$ cat config.mk
export PLATFORM = ihp-sg13g2
export DESIGN_NAME = spi_target
export DESIGN_NICKNAME = d
export VERILOG_FILES = /design/src/rtl/dfb_cfg_pkg.sv /design/src/rtl/spi_target_sync.sv /design/src/rtl/spi_target.sv
export SDC_FILE = /design/constraint.sdc
export NUM_CORES = 1
export LEC_CHECK = 0
export BUFFER_PORTS_ARGS = -buffer_cell sg13g2_buf_2
export CAP_MARGIN = 15
export CORE_AREA = 35 35 144 147
export DETAILED_ROUTE_END_ITERATION = 16
export DIE_AREA = 0 0 179 182
export PLACE_DENSITY = 0.77
export SKIP_LAST_GASP = 1
export SYNTH_ARGS = -nofsm -noshare
export SYNTH_HDL_FRONTEND = slang
export SYNTH_SLANG_ARGS = --single-unit
$ cat constraint.sdc
create_clock -name CLKOSC -period 2.2 [get_ports CLKOSC]
set_input_delay 0.44 -clock CLKOSC [delete_from_list [all_inputs] [get_ports CLKOSC]]
set_output_delay 0.44 -clock CLKOSC [all_outputs]
set_load 0.005 [all_outputs]
$ cat src/rtl/dfb_cfg_pkg.sv
// Shared definitions for the SPI configuration target: FSM encoding,
// command byte layout and register map.
package dfb_cfg_pkg;

  typedef enum logic [2:0] {
    ST_WAIT_IDLE = 3'd0,
    ST_IDLE      = 3'd1,
    ST_CMD       = 3'd2,
    ST_DATA      = 3'd3,
    ST_TRAIL     = 3'd4
  } spi_state_t;

  localparam int CMD_RW_BIT   = 7;
  localparam int CMD_RSVD_MSB = 6;
  localparam int CMD_RSVD_LSB = 2;
  localparam int CMD_ADDR_LSB = 0;

  localparam logic [1:0] REG_ID   = 2'd0;
  localparam logic [1:0] REG_CFG  = 2'd1;
  localparam logic [1:0] REG_SPI  = 2'd2;
  localparam logic [1:0] REG_USER = 2'd3;

endpackage

$ cat src/rtl/spi_target_sync.sv
// Multi-flop synchroniser plus one-cycle rise/fall detector for one SPI pin.
// The chain resets low: for CS_N this reads as "frame in progress" until the
// real pin level arrives, so a frame already running at reset release never
// produces a spurious falling edge.
module spi_target_sync #(
  parameter int SYNC_STAGES = 2
) (
  input  logic CLKOSC,
  input  logic RST,
  input  logic din,
  output logic q,
  output logic rise,
  output logic fall
);

  logic [SYNC_STAGES-1:0] sync_q;
  logic                   prev_q;

  // synchroniser chain and delayed copy for edge detection
  always_ff @(posedge CLKOSC or posedge RST) begin
    if (RST) begin
      sync_q <= '0;
      prev_q <= 1'b0;
    end else begin
      sync_q <= {sync_q[SYNC_STAGES-2:0], din};
      prev_q <= sync_q[SYNC_STAGES-1];
    end
  end

  assign q    = sync_q[SYNC_STAGES-1];
  assign rise = q & ~prev_q;
  assign fall = ~q & prev_q;

endmodule

$ cat src/rtl/spi_target.sv
// SPI mode-0 target giving a host read/write access to a 4-entry config
// register file. All SPI pins are oversampled in the CLKOSC domain.
// Optional: define SPI_TARGET_AUTOINC_EN for burst access with address
// auto-increment (3 wraps to 0) instead of a single data byte.
//
// state        | meaning
// -------------+-----------------------------------------------------
// ST_WAIT_IDLE | after reset, wait for CS_N high (ignore frame in flight)
// ST_IDLE      | no frame; CS_N fall starts one
// ST_CMD       | shifting in command byte, shifting out ID_VALUE
// ST_DATA      | data byte(s): write to or read from reg[addr]
// ST_TRAIL     | frame done; MISO sends 1s until CS_N rises
module spi_target
  import dfb_cfg_pkg::*;
#(
  parameter int         SYNC_STAGES = 2,
  parameter logic [7:0] ID_VALUE    = 8'h01,
  parameter logic [7:0] REG1_RESET  = 8'hFD,
  parameter logic [7:0] REG2_RESET  = 8'hFF,
  parameter logic [7:0] REG3_RESET  = 8'h00
) (
  input  logic       CLKOSC,
  input  logic       RST,
  input  logic       SPI_SCK,
  input  logic       SPI_CS_N,
  input  logic       SPI_MOSI,
  output logic       SPI_MISO,
  output logic       SPI_MISO_OE,
  output logic [7:0] REG1,
  output logic [7:0] REG2,
  output logic [7:0] REG3,
  output logic       WR_STROBE,
  output logic [1:0] WR_ADDR,
  output logic       BUSY
);

  logic sck_s, sck_rise, sck_fall;
  logic cs_s, cs_rise, cs_fall;
  logic mosi_s, mosi_rise, mosi_fall;
  logic [2:0] unused_sync;

  spi_target_sync #(.SYNC_STAGES(SYNC_STAGES)) u_sync_sck (
    .CLKOSC(CLKOSC), .RST(RST), .din(SPI_SCK),
    .q(sck_s), .rise(sck_rise), .fall(sck_fall)
  );

  spi_target_sync #(.SYNC_STAGES(SYNC_STAGES)) u_sync_cs (
    .CLKOSC(CLKOSC), .RST(RST), .din(SPI_CS_N),
    .q(cs_s), .rise(cs_rise), .fall(cs_fall)
  );

  spi_target_sync #(.SYNC_STAGES(SYNC_STAGES)) u_sync_mosi (
    .CLKOSC(CLKOSC), .RST(RST), .din(SPI_MOSI),
    .q(mosi_s), .rise(mosi_rise), .fall(mosi_fall)
  );

  assign unused_sync = {sck_s, mosi_rise, mosi_fall};

  spi_state_t state_q, state_d;
  logic [7:0] shift_q;
  logic [6:0] rx_q;
  logic [2:0] bit_cnt_q;
  logic [1:0] addr_q;
  logic       cmd_ok_q, cmd_rd_q;
  logic       miso_q, oe_q;
  logic       wr_strobe_q;
  logic [1:0] wr_addr_q;
  logic [7:0] reg1_q, reg2_q, reg3_q;

  logic [7:0] rx_byte;
  logic       byte_end;
  logic       cmd_ok_d;
  logic [1:0] cmd_addr;
  logic       wr_hit;

  assign rx_byte  = {rx_q, mosi_s};
  assign byte_end = sck_rise && (bit_cnt_q == 3'd7);
  assign cmd_ok_d = (rx_byte[CMD_RSVD_MSB:CMD_RSVD_LSB] == '0);
  assign cmd_addr = rx_byte[CMD_ADDR_LSB +: 2];
  assign wr_hit   = (state_q == ST_DATA) && byte_end && cmd_ok_q &&
                    !cmd_rd_q && (addr_q != REG_ID);

  function automatic logic [7:0] reg_rd(input logic [1:0] a);
    case (a)
      REG_ID:  reg_rd = ID_VALUE;
      REG_CFG: reg_rd = reg1_q;
      REG_SPI: reg_rd = reg2_q;
      default: reg_rd = reg3_q;
    endcase
  endfunction

  // FSM state register
  always_ff @(posedge CLKOSC or posedge RST) begin
    if (RST) state_q <= ST_WAIT_IDLE;
    else     state_q <= state_d;
  end

  // next-state logic; CS_N rise overrides any concurrent SCK event
  always_comb begin
    state_d = state_q;
    if (cs_rise) begin
      state_d = ST_IDLE;
    end else begin
      case (state_q)
        ST_WAIT_IDLE: if (cs_s) state_d = ST_IDLE;
        ST_IDLE:      if (cs_fall) state_d = ST_CMD;
        ST_CMD:       if (byte_end) state_d = ST_DATA;
`ifdef SPI_TARGET_AUTOINC_EN
        ST_DATA:      state_d = ST_DATA;
`else
        ST_DATA:      if (byte_end) state_d = ST_TRAIL;
`endif
        ST_TRAIL:     state_d = ST_TRAIL;
        default:      state_d = ST_WAIT_IDLE;
      endcase
    end
  end

  // shifters, command latch, register file and write strobe
  always_ff @(posedge CLKOSC or posedge RST) begin
    if (RST) begin
      miso_q      <= 1'b1;
      oe_q        <= 1'b0;
      shift_q     <= 8'hFF;
      rx_q        <= '0;
      bit_cnt_q   <= '0;
      addr_q      <= '0;
      cmd_ok_q    <= 1'b0;
      cmd_rd_q    <= 1'b0;
      wr_strobe_q <= 1'b0;
      wr_addr_q   <= '0;
      reg1_q      <= REG1_RESET;
      reg2_q      <= REG2_RESET;
      reg3_q      <= REG3_RESET;
    end else begin
      wr_strobe_q <= 1'b0;
      if (cs_rise) begin
        oe_q      <= 1'b0;
        miso_q    <= 1'b1;
        bit_cnt_q <= '0;
      end else if (state_q == ST_IDLE) begin
        if (cs_fall) begin
          oe_q      <= 1'b1;
          miso_q    <= ID_VALUE[7];
          shift_q   <= {ID_VALUE[6:0], 1'b1};
          bit_cnt_q <= '0;
        end
      end else if (state_q inside {ST_CMD, ST_DATA, ST_TRAIL}) begin
        if (sck_rise) begin
          rx_q      <= rx_byte[6:0];
          bit_cnt_q <= bit_cnt_q + 3'd1;
          if (byte_end) begin
            if (state_q == ST_CMD) begin
              cmd_ok_q <= cmd_ok_d;
              cmd_rd_q <= rx_byte[CMD_RW_BIT];
              addr_q   <= cmd_addr;
              shift_q  <= (cmd_ok_d && rx_byte[CMD_RW_BIT]) ? reg_rd(cmd_addr) : 8'hFF;
            end else if (state_q == ST_DATA) begin
              if (wr_hit) begin
                case (addr_q)
                  REG_CFG: reg1_q <= rx_byte;
                  REG_SPI: reg2_q <= rx_byte;
                  default: reg3_q <= rx_byte;
                endcase
                wr_strobe_q <= 1'b1;
                wr_addr_q   <= addr_q;
              end
`ifdef SPI_TARGET_AUTOINC_EN
              addr_q  <= addr_q + 2'd1;
              shift_q <= (cmd_ok_q && cmd_rd_q) ? reg_rd(addr_q + 2'd1) : 8'hFF;
`else
              shift_q <= 8'hFF;
`endif
            end else begin
              shift_q <= 8'hFF;
            end
          end
        end else if (sck_fall) begin
          miso_q  <= shift_q[7];
          shift_q <= {shift_q[6:0], 1'b1};
        end
      end
    end
  end

  assign SPI_MISO    = miso_q;
  assign SPI_MISO_OE = oe_q & ~cs_s;
  assign REG1        = reg1_q;
  assign REG2        = reg2_q;
  assign REG3        = reg3_q;
  assign WR_STROBE   = wr_strobe_q;
  assign WR_ADDR     = wr_addr_q;
  assign BUSY        = ~cs_s & (state_q != ST_WAIT_IDLE);

endmodule

==> After elaboration in Yosys (flattened, before gate mapping) <==
Cells that the tools add are included.
{ "totals": {"ff_bits": 62, "latch_bits": 0, "mem_bits_rw": 0, "romBits": 0, "out_inout_bits": 30, "word_cells": 119, "n_memories": 0} }
{ "op_classes": {"n_addsub": 1, "mul": 0, "n_div": 0, "magnitude_cmp": 0, "eq_ne": 16, "n_shift": 0, "n_mux": 37, "bitwise_logic": 14, "reduce_logical": 32} }
{ "ops": {"columns": ["op", "count"], "rows": [
  ["2-to-1 mux 8 bit", 8],
  ["2-to-1 mux 3 bit", 10],
  ["AND reduction 9 bit", 3],
  ["one-hot mux 8 bit (3 select lines)", 1],
  ["nonzero test 3 bit", 6],
  ["2-to-1 mux 1 bit", 17],
  ["one-hot mux 3 bit (5 select lines)", 1],
  ["AND reduction 4 bit", 3],
  ["inequality test 3 bit, second input constant", 3],
  ["NOT 1 bit", 8],
  ["AND reduction 8 bit", 1],
  ["nonzero test 2 bit", 4],
  ["AND 1 bit", 6],
  ["equality test 3 x 2 -> 1 bit, second input constant", 2],
  ["equality test 3 bit, second input constant", 2],
  ["logical AND 1 bit", 6],
  ["inequality test 3 x 1 -> 1 bit, second input constant", 2],
  ["AND reduction 6 bit", 1],
  ["zero test 5 bit", 1],
  ["AND reduction 5 bit", 1],
  ["equality test 2 x 1 -> 1 bit, second input constant", 2],
  ["equality test 2 bit, second input constant", 2],
  ["adder 3 x 1 -> 3 bit, second input constant", 1],
  ["equality test 3 x 1 -> 1 bit, second input constant", 1],
  ["other kinds (8)", 8]
]} }

==> Logic depth before layout (Yosys ltp) <==
Gate-level depths: netlist (run 1).
{ "logic_depth": {"ltp_word": 15, "depth_mapped": 8} }

==> Hierarchy <==
From an unflattened synthesis (run 1), not the netlist that was laid out.
{ "unflattened": {"hier_cells": 280, "hier_area_um2": 5290.0} }
{ "modules_own_cells": {"columns": ["mod", "n_inst", "cells_each", "area_each_um2", "seq_area_each_um2"], "rows": [
  ["spi_target", 1, 262, 4778.3, 2645.4],
  ["spi_target_sync", 3, 6, 170.6, 147.0]
]} }

==> Least setup slack after synthesis (run 1) <==
OpenSTA, ideal clock, no wires.
{ "synth_timing": {"path_type": "register to register", "from": "register state_q[0]", "to": "register shift_q[0]", "t_arrival_ps": 1007, "t_required_ps": 2078, "setup_slack_ps": 1071, "stages_incl_launch_ff": 7, "synth_period_minus_slack_ps": 1129, "cell_sequence": "dfrbpq_1 nor2b_1 nand2_1 and2_1 o21ai_1 buf_1 mux2_1"} }
{ "synth_via": {"elab_chain_cells": 6, "elab_cells_between_ends": 15} }
{ "synth_rtl": {"columns": ["element", "line", "source"], "rows": [
  ["start: declaration", "spi_target.sv:59", "spi_state_t state_q, state_d;"],
  ["start signal: assignment", "spi_target.sv:95", "else state_q <= state_d;"],
  ["equality test 3 x 2 -> 1 bit", "spi_target.sv:148, spi_target.sv:153", null],
  ["2-to-1 mux 8 bit", "spi_target.sv:153", "if (state_q == ST_CMD) begin"],
  ["2-to-1 mux 8 bit", "spi_target.sv:152", "if (byte_end) begin"],
  ["2-to-1 mux 8 bit", "spi_target.sv:149", "if (sck_rise) begin"],
  ["2-to-1 mux 8 bit", "spi_target.sv:148", "end else if (state_q inside {ST_CMD, ST_DATA, ST_TRAIL}) begin"],
  ["2-to-1 mux 8 bit", "spi_target.sv:141", "end else if (state_q == ST_IDLE) begin"],
  ["end signal: assignment", "spi_target.sv:145", "shift_q <= {ID_VALUE[6:0], 1'b1};"],
  ["end signal: assignment", "spi_target.sv:157", "shift_q <= (cmd_ok_d && rx_byte[CMD_RW_BIT]) ? reg_rd(cmd_addr) : 8'hFF;"],
  ["end signal: assignment", "spi_target.sv:180", "shift_q <= {shift_q[6:0], 1'b1};"],
  ["end: declaration", "spi_target.sv:60", "logic [7:0] shift_q;"]
]} }
Several ways; a longest one is shown, not always the timed one. The select of a mux whose other input is x is not followed.
A chain may end at the register's enable or synchronous reset.

==> Worst setup path in the final report (run 1) <==
{ "layout_timing": {"from": "register state_q[2]", "to": "register reg3_q[7] (netlist: REG3[7])"} }
{ "layout_via": {"elab_chain_cells": 6, "elab_cells_between_ends": 12} }
{ "layout_rtl": {"columns": ["element", "line", "source"], "rows": [
  ["equality test 3 x 2 -> 1 bit", "spi_target.sv:80, spi_target.sv:148, spi_target.sv:158", null],
  ["logical AND 1 bit (3 in series)", "spi_target.sv:80", "assign wr_hit = (state_q == ST_DATA) && byte_end && cmd_ok_q &&"],
  ["logical AND 1 bit", "spi_target.sv:81", "!cmd_rd_q && (addr_q != REG_ID);"],
  ["AND reduction 9 bit (no source line) (*)", null, null],
  ["end signal: assignment", "spi_target.sv:163", "default: reg3_q <= rx_byte;"],
  ["end: declaration", "spi_target.sv:68", "logic [7:0] reg1_q, reg2_q, reg3_q;"]
]} }
Every way passes the cells marked *; elsewhere a longest branch is shown, timed or not.

==> flow_metrics.tcl, run 1 <==
set metrics [dict create \
    status "complete, but fails checks" \
    failed_checks "max-fanout violations" \
    relSlewSlack_pct 77.8 \
    antenna_found_initial 0 \
    yosys-top-cells-count "62 x dfrbpq_1, 30 x inv_1, 30 x nand2_1" \
    grt.overflow.total 0 \
    insertion_delay_ns 0.33 \
    vias 2183 \
    avgSynthCellArea_um2 18.6 \
    yosysWarnings 1 \
    total_leakage_power_nw 382 \
    taps 0 \
    drv_fanout 1 \
    synthesis.area_um2 5170 \
    dieArea_um2 32600 \
    via_per_inst 6.46 \
    ys_seq_elements 62 \
    antenna_left 0 \
    crit_path_start_kind "flop" \
    post_drt_wl_per_cell_um 27.8 \
    cp.required_ns 2.41 \
    drt-pass1-iter-count 4 \
    start_util_pct 44.8 \
    cts.sinks 62 \
    power_mw 2.84 \
    slew_viol_final 0 \
    io_pins 35 \
    cts_setup_buffers 0 \
    dieHeight_um 182 \
    rsz0062_at_grt "no" \
    pwr_density_cell_nw_per_um2 482 \
    grt_use_total_pct 4.00 \
    grt_pass1_wl_um 14300 \
    die_w_um 179 \
    fin_nets 343 \
    drive_gt1_share_pct 16.6 \
    syn_nets 283 \
    vdd_drop_max_uv 3220 \
    fin_skew_ns 0.00402 \
    setup_tns_ns 0 \
    cts_max_path_buffers 2 \
    synth.area.top_cells "dfrbpq_1 59%, mux2_1 8.1%, o21ai_1 5.1%, a22oi_1 4.4%, nand2_1 4.2%" \
    gp_congestion 0.493 \
    ys.flop_type "dfrbpq_1" \
    worst_pin_slew_ns 0.557 \
    endpoint_kind "flop" \
    antenna_cells 0 \
    finalWirelength_um 9380 \
    cap_viol_max_count 0 \
    critPathMaxFanout 8 \
    setup_viol 0 \
    cts-buffers-inserted 17 \
    fin_crit_sh_pct 75.5 \
    htree_num_levels 4 \
    synth.most_common_cell "dfrbpq_1" \
    r2r_slack_ns 0.54 \
    post-dp-hpwl_um 7210 \
    core_area_um2 11500 \
    syn-instance-count 278 \
    cts-resized-gates 0 \
    clock-root-buffer "buf_4" \
    fin_crit_ns 1.66 \
    cts.reportedPaths.clkPinSlew_ns 0.03 \
    hold_viol 0 \
    hp-class "reg2reg" \
    synth_top_area_share_pct 58.8 \
    io_buffers 34 \
    yosysSeqAreaShare_pct 58.8 \
    syn2layout_area_growth_pct 14.1 \
    max_freq_ghz 0.602 \
    cts_tree "done" \
    num_rows 28 \
    worstPathArrival_ns 1.87 \
    drt_iter0_drc 87 \
    grt_pass1_vias 2145 \
    synthDistinctLibCells 31 \
    grt_max_degree 17 \
    drc 0 \
    synth_area_leader_cell "dfrbpq_1" \
    critPathKind "reg2reg" \
    ctsHoldBuffers 0 \
]
[flip-flops by register name, indices dropped and copies added, names as in the netlist]
register / count
oe_q: 1
REG2: 8
bit_cnt_q: 3
state_q: 3
SPI_MISO: 1
addr_q: 2
REG3: 8
u_sync_cs.sync_q: 2
u_sync_sck.prev_q: 1
cmd_rd_q: 1
u_sync_sck.sync_q: 2
REG1: 8
rx_q: 7
WR_STROBE: 1
u_sync_mosi.sync_q: 2
WR_ADDR: 2
shift_q: 8
u_sync_cs.prev_q: 1
cmd_ok_q: 1
[path summary, 6_finish.rpt]
check / from / endpoint / cells past startpoint
min: u_sync_cs.sync_q[0] / u_sync_cs.sync_q[1] / 0
max in group asynchronous: RST / SPI_MISO / 4
max reg2reg: state_q[2] / REG3[7] / 6
min in group asynchronous: RST / u_sync_mosi.sync_q[0] / 2
min reg2reg: u_sync_cs.sync_q[0] / u_sync_cs.sync_q[1] / 0
max: state_q[2] / REG3[7] / 6
[layout by cell type, fill, tap and decap left out, types with 5 or more instances in the layout]
| cell | instances |
|---|---|
| buf_1 | 20 |
| buf_2 | 34 |
| mux2_1 | 23 |
| nand4_1 | 5 |
| nor2b_1 | 13 |
| a21o_1 | 5 |
| a22oi_1 | 21 |
| buf_8 | 16 |
| o21ai_1 | 29 |
| a21oi_1 | 10 |
| dfrbpq_1 | 62 |
| inv_1 | 32 |
| and2_1 | 5 |
| nor2_1 | 5 |
| nand2_1 | 30 |
[final cells by class]
type                    instances  area, um2
clock buffers                  17        392
clock inverters                 2       10.9
fillers                       659       5640
inverters                      31        171
multi-input cells             172       1830
flip-flops and latches         62       3040
repair buffers                 54        454
[critical path, stage by stage, from the launching register on]
cell,delay (ns)
dfrbpq_1,0.18
buf_1,0.13
nand2b_2,0.15
nor3_1,0.21
and3_1,0.20
nand3_1,0.43
mux2_1,0.23
[cell families (layout without fill, tap and decap cells)]
logic type             Yosys count  in the layout  share of synthesized area [%]
multiplexers                    23             23                           8.08
AND/OR/NAND/NOR                 81             81                           14.0
AO/OA/AOI/OAI                   68             68                           13.3
buffers and inverters           44            104                           5.79
flip-flops                      62             62                           58.8
[through the flow]
step	hold WS [ns]	util (%)	area (um2)	setup WS, ns	instances
3_3_place_gp	0.184	47.6	5490	0.630	319
6_report	0.193	51.1	5890	0.539	338
4_1_cts	0.183	51.1	5890	0.566	338
5_1_grt	0.162	51.1	5890	0.406	338
2_1_floorplan	0.184	-	5170	0.465	278
3_5_place_dp	0.186	47.6	5490	0.588	319
[layer usage]
metal / routed length, um / track usage, %
Metal4: 200 / 0
Metal5: 0 / 0
Metal2: 5170 / 10.2
Metal3: 4010 / 6.18
[power by group]
part	internal (mW)	switching (mW)	total, mW
Combinational	0.119	0.144	0.262
Clock	0.549	0.298	0.847
Sequential	1.66	0.0708	1.73
Total	2.33	0.512	2.84
No activity file was read; power rests on OpenSTA's default activity.
==> inputs of run 2 (changes only) <==
--- a/config.mk
+++ b/config.mk
@@ -5,12 +5,13 @@
 export SDC_FILE = /design/constraint.sdc
 export NUM_CORES = 1
 export LEC_CHECK = 0
+export ABC_AREA = 1
 export BUFFER_PORTS_ARGS = -buffer_cell sg13g2_buf_2
 export CAP_MARGIN = 15
-export CORE_AREA = 35 35 144 147
+export CORE_AREA = 35 35 147 150
 export DETAILED_ROUTE_END_ITERATION = 16
-export DIE_AREA = 0 0 179 182
-export PLACE_DENSITY = 0.77
+export DIE_AREA = 0 0 182 185
+export PLACE_DENSITY = 0.76
 export SKIP_LAST_GASP = 1
 export SYNTH_ARGS = -nofsm -noshare
 export SYNTH_HDL_FRONTEND = slang
==> constraint.sdc (replaced) <==
create_clock -name CLKOSC -period 1.7 [get_ports CLKOSC]
set_input_delay 0.34 -clock CLKOSC [delete_from_list [all_inputs] [get_ports CLKOSC]]
set_output_delay 0.34 -clock CLKOSC [all_outputs]
set_load 0.005 [all_outputs]
==> run 2 against run 1 <==
  * The flow still finishes with violations (max-fanout violations)
  * Die area rose by 3.4%
  * Global-route usage is 0.27 points higher
  * Cell count up 29%
  * Routed wire length increased by 11%
  * Non-clock buffer count did not move
  * Power is 49% higher
  * Register-to-register slack worse by 0.26 ns
  * Synthesized area rose by 5.9%
  * Count of clock-buffer cells in the layout did not move
  * Critical path depth is 2 higher
  * First-iteration DRC count down 3.4%
  * Core utilization down 0.25 points
  * Critical path type unchanged
  * Largest power group unchanged
==> flow_metrics.tcl, run 2 <==
set metrics [dict create \
    fin_crit_sh_pct 83.4 \
    start_util_pct 44.6 \
    use_metal3_pct 7.04 \
    r2r_slack_ns 0.28 \
    io_pins 35 \
    cts_setup_buffers 0 \
    insertion_delay_ns 0.33 \
    ctsHoldBuffers 0 \
    cts-resized-gates 0 \
    pwr_density_cell_nw_per_um2 678 \
    setup_viol 0 \
    num_rows 29 \
    drt-pass1-iter-count 4 \
    grt_use_total_pct 4.27 \
    layoutNonFillerInstCount 435 \
    design_area_um2 6240 \
    fin_skew_ns 0.00527 \
    setup_tns_ns 0 \
    post_drt_wl_per_cell_um 24.0 \
    power_mw 4.23 \
    critPathKind "reg2reg" \
    rsz0062_at_grt "no" \
    grt.overflow.total 0 \
    fin_nets 440 \
    synthesis.area_um2 5470 \
    cts_max_path_buffers 2 \
    synth.most_common_cell "nand2_1" \
    drv_fanout 1 \
    grtUsagemetal2_pct 10.3 \
    grt_max_degree 17 \
    hp-class "in2reg" \
    vdd_drop_max_uv 11500 \
    grt_pass1_vias 2504 \
    final_cell_mix "115 x nand2_1, 62 x dfrbpq_1, 49 x inv_1, 39 x nand3_1, 36 x buf_2" \
    dieArea_um2 33700 \
    dieHeight_um 185 \
    syn-instance-count 370 \
    antenna_found_initial 0 \
    antenna_left 0 \
    cts_tree "done" \
    drc 0 \
    metal3WireLength_um 4720 \
    drive_gt1_share_pct 16.3 \
    gr-usage-metal4_pct 0.0783 \
    place_inst 416 \
    drt_iter0_drc 84 \
    gp_congestion 0.500 \
    metal2Wirelength_um 5480 \
    failed_checks "max-fanout violations" \
    crit_path_start_kind "flop" \
    yosys-top-cells-count "115 x nand2_1, 62 x dfrbpq_1, 47 x inv_1" \
    top_usage_layer "Metal2" \
    synth_area_leader_cell "dfrbpq_1" \
    cts.reportedPaths.clkPinSlew_ns 0.03 \
    post-dp-hpwl_um 7950 \
    placed_cell_area_um2 5830 \
    taps 0 \
    status "complete, but fails checks" \
    max_freq_ghz 0.705 \
    fin_crit_ns 1.42 \
    syn2layout_area_growth_pct 14.0 \
    avgSynthCellArea_um2 14.8 \
    worst_pin_slew_ns 0.373 \
    critPathMaxFanout 8 \
    grt_pass1_wl_um 16100 \
    slew_viol_final 0 \
    final_common_cell "nand2_1" \
    post-place-ws_ns 0.306 \
    endpoint_kind "flop" \
    vias 2473 \
    synthDistinctLibCells 21 \
    worst_slack_ns 0.282 \
    total_leakage_power_nw 404 \
    syn_nets 375 \
    die_w_um 182 \
    synth.area.top_cells "dfrbpq_1 56%, nand2_1 15%, nand3_1 6.5%, inv_1 4.7%, nor2_1 4.1%" \
    fin_util_pct 50.9 \
    relSlewSlack_pct 85.1 \
    cap_viol_max_count 0 \
    core_area_um2 12300 \
    cts-buffers-inserted 17 \
    via_per_inst 5.69 \
    clock-root-buffer "buf_4" \
    io_buffers 34 \
    holdWs_ns 0.0981 \
    antenna_cells 0 \
    yosysWarnings 1 \
    ys_seq_elements 62 \
    ys.flop_type "dfrbpq_1" \
    hold_viol 0 \
    cts.sinks 62 \
    cp.required_ns 1.91 \
    synth_top_area_share_pct 55.5 \
    worstPathArrival_ns 1.62 \
    wl_metal4_um 219 \
    htree_num_levels 4 \
    finalWirelength_um 10400 \
    yosysSeqAreaShare_pct 55.5 \
]
==> run 2: changes by cell type in the layout (fill, tap and decap cells not counted), moves of 6 or more <==
cell / delta
nand3_1: +35
a21oi_1: +6
o21ai_1: -10
a22oi_1: -21
nor2_1: +26
nand2_1: +85
nand2_2: +7
inv_1: +17
mux2_1: -23
nor2b_1: -6
==> run 2: final timing paths <==
path | startpoint | end | cells after the start
setup / recovery | u_sync_cs.sync_q[1] | REG1[0] | 8
hold / removal | SPI_MOSI | u_sync_mosi.sync_q[0] | 1
setup reg to reg | u_sync_cs.sync_q[1] | REG1[0] | 8
hold reg to reg | u_sync_cs.sync_q[0] | u_sync_cs.sync_q[1] | 0
max in group asynchronous | RST | rx_q[4] | 4
min in group asynchronous | RST | WR_ADDR[1] | 2
==> run 2: critical path, cell delays in order, from the launching register on <==
cell and delay [ns]:
dfrbpq_1 0.22, nand2_2 0.10, inv_1 0.10, nor2_2 0.14, nand3_1 0.17, nor2_2 0.22
nand2_2 0.22, nand2_1 0.07, nand2_1 0.06
==> run 2: final cells by class <==
class	instances	area, um2
clock buffer	17	392
clock inverter	2	10.9
fill	730	6020
inverter	51	288
multi-input combinational	249	2050
sequential	62	3040
timing repair buffer	54	457
==> run 2: cell families (layout without fill, tap and decap cells) <==
kind of cell    count (synthesis)  after routing  share of synthesized area, %
simple gates                  212            212                          31.1
flops                          62             62                          55.5
buf+inv                        59            124                          7.00
compound gates                 36             36                          6.07
xor+xnor                        1              1                         0.265
==> run 2: per-layer routing <==
layer / up-vias / part of all wire, %
Metal1: 1334 / -
Metal2: 1109 / 53
Metal3: 28 / 45
Metal4: 2 / 2.1
Metal5: - / 0.067
==> run 2: where the power goes <==
part,total (mW),internal [mW],switching (mW)
combinational,0.728,0.245,0.482
sequential,2.39,2.28,0.112
clock,1.11,0.710,0.397
==> inputs of run 3 (changes only) <==
--- a/config.mk
+++ b/config.mk
@@ -5,13 +5,13 @@
 export SDC_FILE = /design/constraint.sdc
 export NUM_CORES = 1
 export LEC_CHECK = 0
-export ABC_AREA = 1
+export ABC_AREA = 0
 export BUFFER_PORTS_ARGS = -buffer_cell sg13g2_buf_2
 export CAP_MARGIN = 15
-export CORE_AREA = 35 35 147 150
+export CORE_AREA = 35 35 144 147
 export DETAILED_ROUTE_END_ITERATION = 16
-export DIE_AREA = 0 0 182 185
-export PLACE_DENSITY = 0.76
+export DIE_AREA = 0 0 179 182
+export PLACE_DENSITY = 0.79
 export SKIP_LAST_GASP = 1
 export SYNTH_ARGS = -nofsm -noshare
 export SYNTH_HDL_FRONTEND = slang
==> constraint.sdc (replaced) <==
create_clock -name CLKOSC -period 1.3 [get_ports CLKOSC]
set_input_delay 0.26 -clock CLKOSC [delete_from_list [all_inputs] [get_ports CLKOSC]]
set_output_delay 0.26 -clock CLKOSC [all_outputs]
set_load 0.005 [all_outputs]
==> run 3 against run 2 <==
  * The run still ends with max-fanout violations unresolved
  * Critical path depth is 4 lower
  * Non-clock buffer count is 32 higher
  * Critical endpoint is now BUSY
  * Cell count is 15% lower
  * Sequential power is 23% higher
  * Register-to-register slack worse by 0.17 ns
  * Largest cell class unchanged
  * Clock power is 28% higher
  * Core utilization is 3.3 points higher
==> flow_metrics.tcl, run 3 (same netlist as run 1, synthesis figures left out) <==
set metrics [dict create \
    status "complete, but fails checks" \
    failed_checks "max-fanout violations" \
    placed_cell_area_um2 5720 \
    r2r_cells 7 \
    critPathKind "reg2out" \
    via_per_inst 6.15 \
    gr-usage-metal4_pct 0 \
    syn2layout_area_growth_pct 20.9 \
    p_int_mw 3.98 \
    min_path_cells 0 \
    antenna_found_initial 0 \
    fin_crit_ns 1.21 \
    antenna_left 0 \
    core_area_um2 11500 \
    final_common_cell "dfrbpq_1" \
    crit_path_start_kind "flop" \
    post-place-ws_ns -0.0660 \
    worstReg2RegStart "bit_cnt_q[2]" \
    cap_viol_max_count 0 \
    start_util_pct 44.8 \
    crit_chain "buf_1, or3_1, and2_1, buf_2" \
    rsz0062_at_grt "no" \
    final_cell_mix "61 x dfrbpq_1, 45 x buf_2, 32 x buf_1, 31 x inv_1, 30 x nand2_1" \
    cts_tree "done" \
    cts.sinks 62 \
    vdd_drop_max_uv 7500 \
    use_metal3_pct 6.52 \
    design_area_um2 6250 \
    seqPwrFrac_pct 60.5 \
    pwr-share-clk_pct 29.2 \
    num_rows 28 \
    path_delay_family "simple AND/OR/NAND/NOR gates" \
    fin_crit_sh_pct 93.1 \
    worst_pin_slew_ns 0.221 \
    finalWirelength_um 9910 \
    taps 0 \
    setup_viol 0 \
    hold_viol 0 \
    gp_congestion 0.491 \
    pwr_density_cell_nw_per_um2 779 \
    relSlewSlack_pct 91.2 \
    min_from "u_sync_cs.sync_q[0]" \
    critPathMaxFanout 5 \
    cts_max_path_buffers 2 \
    grt_max_degree 17 \
    htree_num_levels 4 \
    drive_gt1_share_pct 21.1 \
    fin_nets 375 \
    io_pins 35 \
    endpoint_kind "output port" \
    worstPathArrival_ns 0.95 \
    post-dp-hpwl_um 7720 \
    hp-class "reg2reg" \
    drv_fanout 1 \
    grt_pass1_vias 2303 \
    cts-buffers-inserted 17 \
    grtUsagemetal2_pct 11.1 \
    p_comb_share_pct 10.3 \
    io_buffers 34 \
    drt-pass1-iter-count 4 \
    cp.required_ns 1.04 \
    dieHeight_um 182 \
    cp_num_buf_inv 2 \
    drt_iter0_drc 116 \
    dieArea_um2 32600 \
    drc 0 \
    grt_use_total_pct 4.30 \
    switchingPower_mw 0.886 \
    grt_pass1_wl_um 15500 \
    r2r_slack_ns 0.11 \
    fin_skew_ns 0.00217 \
    antenna_cells 0 \
    cts.reportedPaths.clkPinSlew_ns 0.03 \
    hold_end "u_sync_cs.sync_q[1]" \
    reg2reg_to "REG2[4]" \
    slew_viol_final 0 \
    total_leakage_power_nw 372 \
    top_usage_layer "Metal2" \
    post_drt_wl_per_cell_um 26.8 \
    grt.overflow.total 0 \
    switching_share_pct 18.2 \
    cp_slowest_cell "dfrbpq_1" \
    clock-root-buffer "buf_4" \
    insertion_delay_ns 0.33 \
    max_freq_ghz 0.826 \
    vias 2274 \
    die_w_um 179 \
    max_stage_delay_ns 0.18 \
    worst_slack_ns 0.0900 \
]
[run 3: cell count changes in the layout (fill, tap and decap cells not counted), sizes merged, moves of 10 or more]
| cell | previous run | this run |
|---|---|---|
| inv | 53 | 33 |
| buf | 71 | 100 |
| o21ai | 19 | 29 |
| a22oi | 0 | 21 |
| nor2 | 35 | 5 |
| mux2 | 0 | 23 |
| nand3 | 39 | 4 |
| nand2 | 122 | 30 |
[run 3: worst register-to-register path, delay by kind of cell, from the launching register on]
kind | cells | stage delay (ns)
buffers and inverters | 2 | 0.22
and+or+nand+nor | 4 | 0.58
DFF | 1 | 0.19
AOI/OAI and AO/OA | 1 | 0.07
[run 3: worst max path at each step]
stage	endpoint	start	depth (start not counted)
global route	BUSY	state_q[0]	4
detailed placement	REG3[1]	state_q[2]	5
global placement	REG3[1]	bit_cnt_q[2]	5
floorplan	shift_q[0]	state_q[0]	6
CTS	BUSY	state_q[1]	4
finish	BUSY	state_q[0]	4
[run 3: timing repair]
item / CTS / global route
setup buffers: 1 / 3
setup endpoints to repair: 8 / 11
hold buffers: 3 / 0
pin swaps: 0 / 2
resized for setup: 0 / 7
endpoints found under the hold margin: 3 / 0
[run 3: routing by layer]
| metal | wire (um) | vias up |
|---|---|---|
| Metal1 | - | 1192 |
| Metal2 | 5340 | 1025 |
| Metal5 | 0 | - |
| Metal3 | 4190 | 57 |
| Metal4 | 372 | 0 |
[run 3: layout make-up]
class / count / area (um2)
clock buffer: 17 / 392
clock inverter: 2 / 10.9
fill: 619 / 5280
inverter: 31 / 172
multi-input combinational: 172 / 1840
sequential: 62 / 3040
timing repair buffer: 86 / 795
[run 3: stage by stage]
step | util, % | hold slack (ns) | setup TNS (ns) | instances | power (mW)
after CTS | 53.7 | 0.195 | 0 | 367 | 4.89
after global routing | 54.2 | 0.173 | 0 | 370 | 5.06
after floorplan | - | 0.184 | 0 | 278 | 3.26
after global placement | 49.6 | 0.185 | -0.0122 | 344 | 3.43
after detailed placement | 49.6 | 0.185 | -0.460 | 344 | 3.45
final | 54.2 | 0.193 | 0 | 370 | 4.87
[run 3: power groups by stage]
stage               combinational (mW)  clock (mW)  sequential [mW]
floorplan                        0.345           0             2.91
global placement                 0.471           0             2.95
detailed placement               0.487           0             2.96
CTS                              0.498        1.46             2.94
global route                     0.554        1.54             2.96
finish                           0.501        1.42             2.94
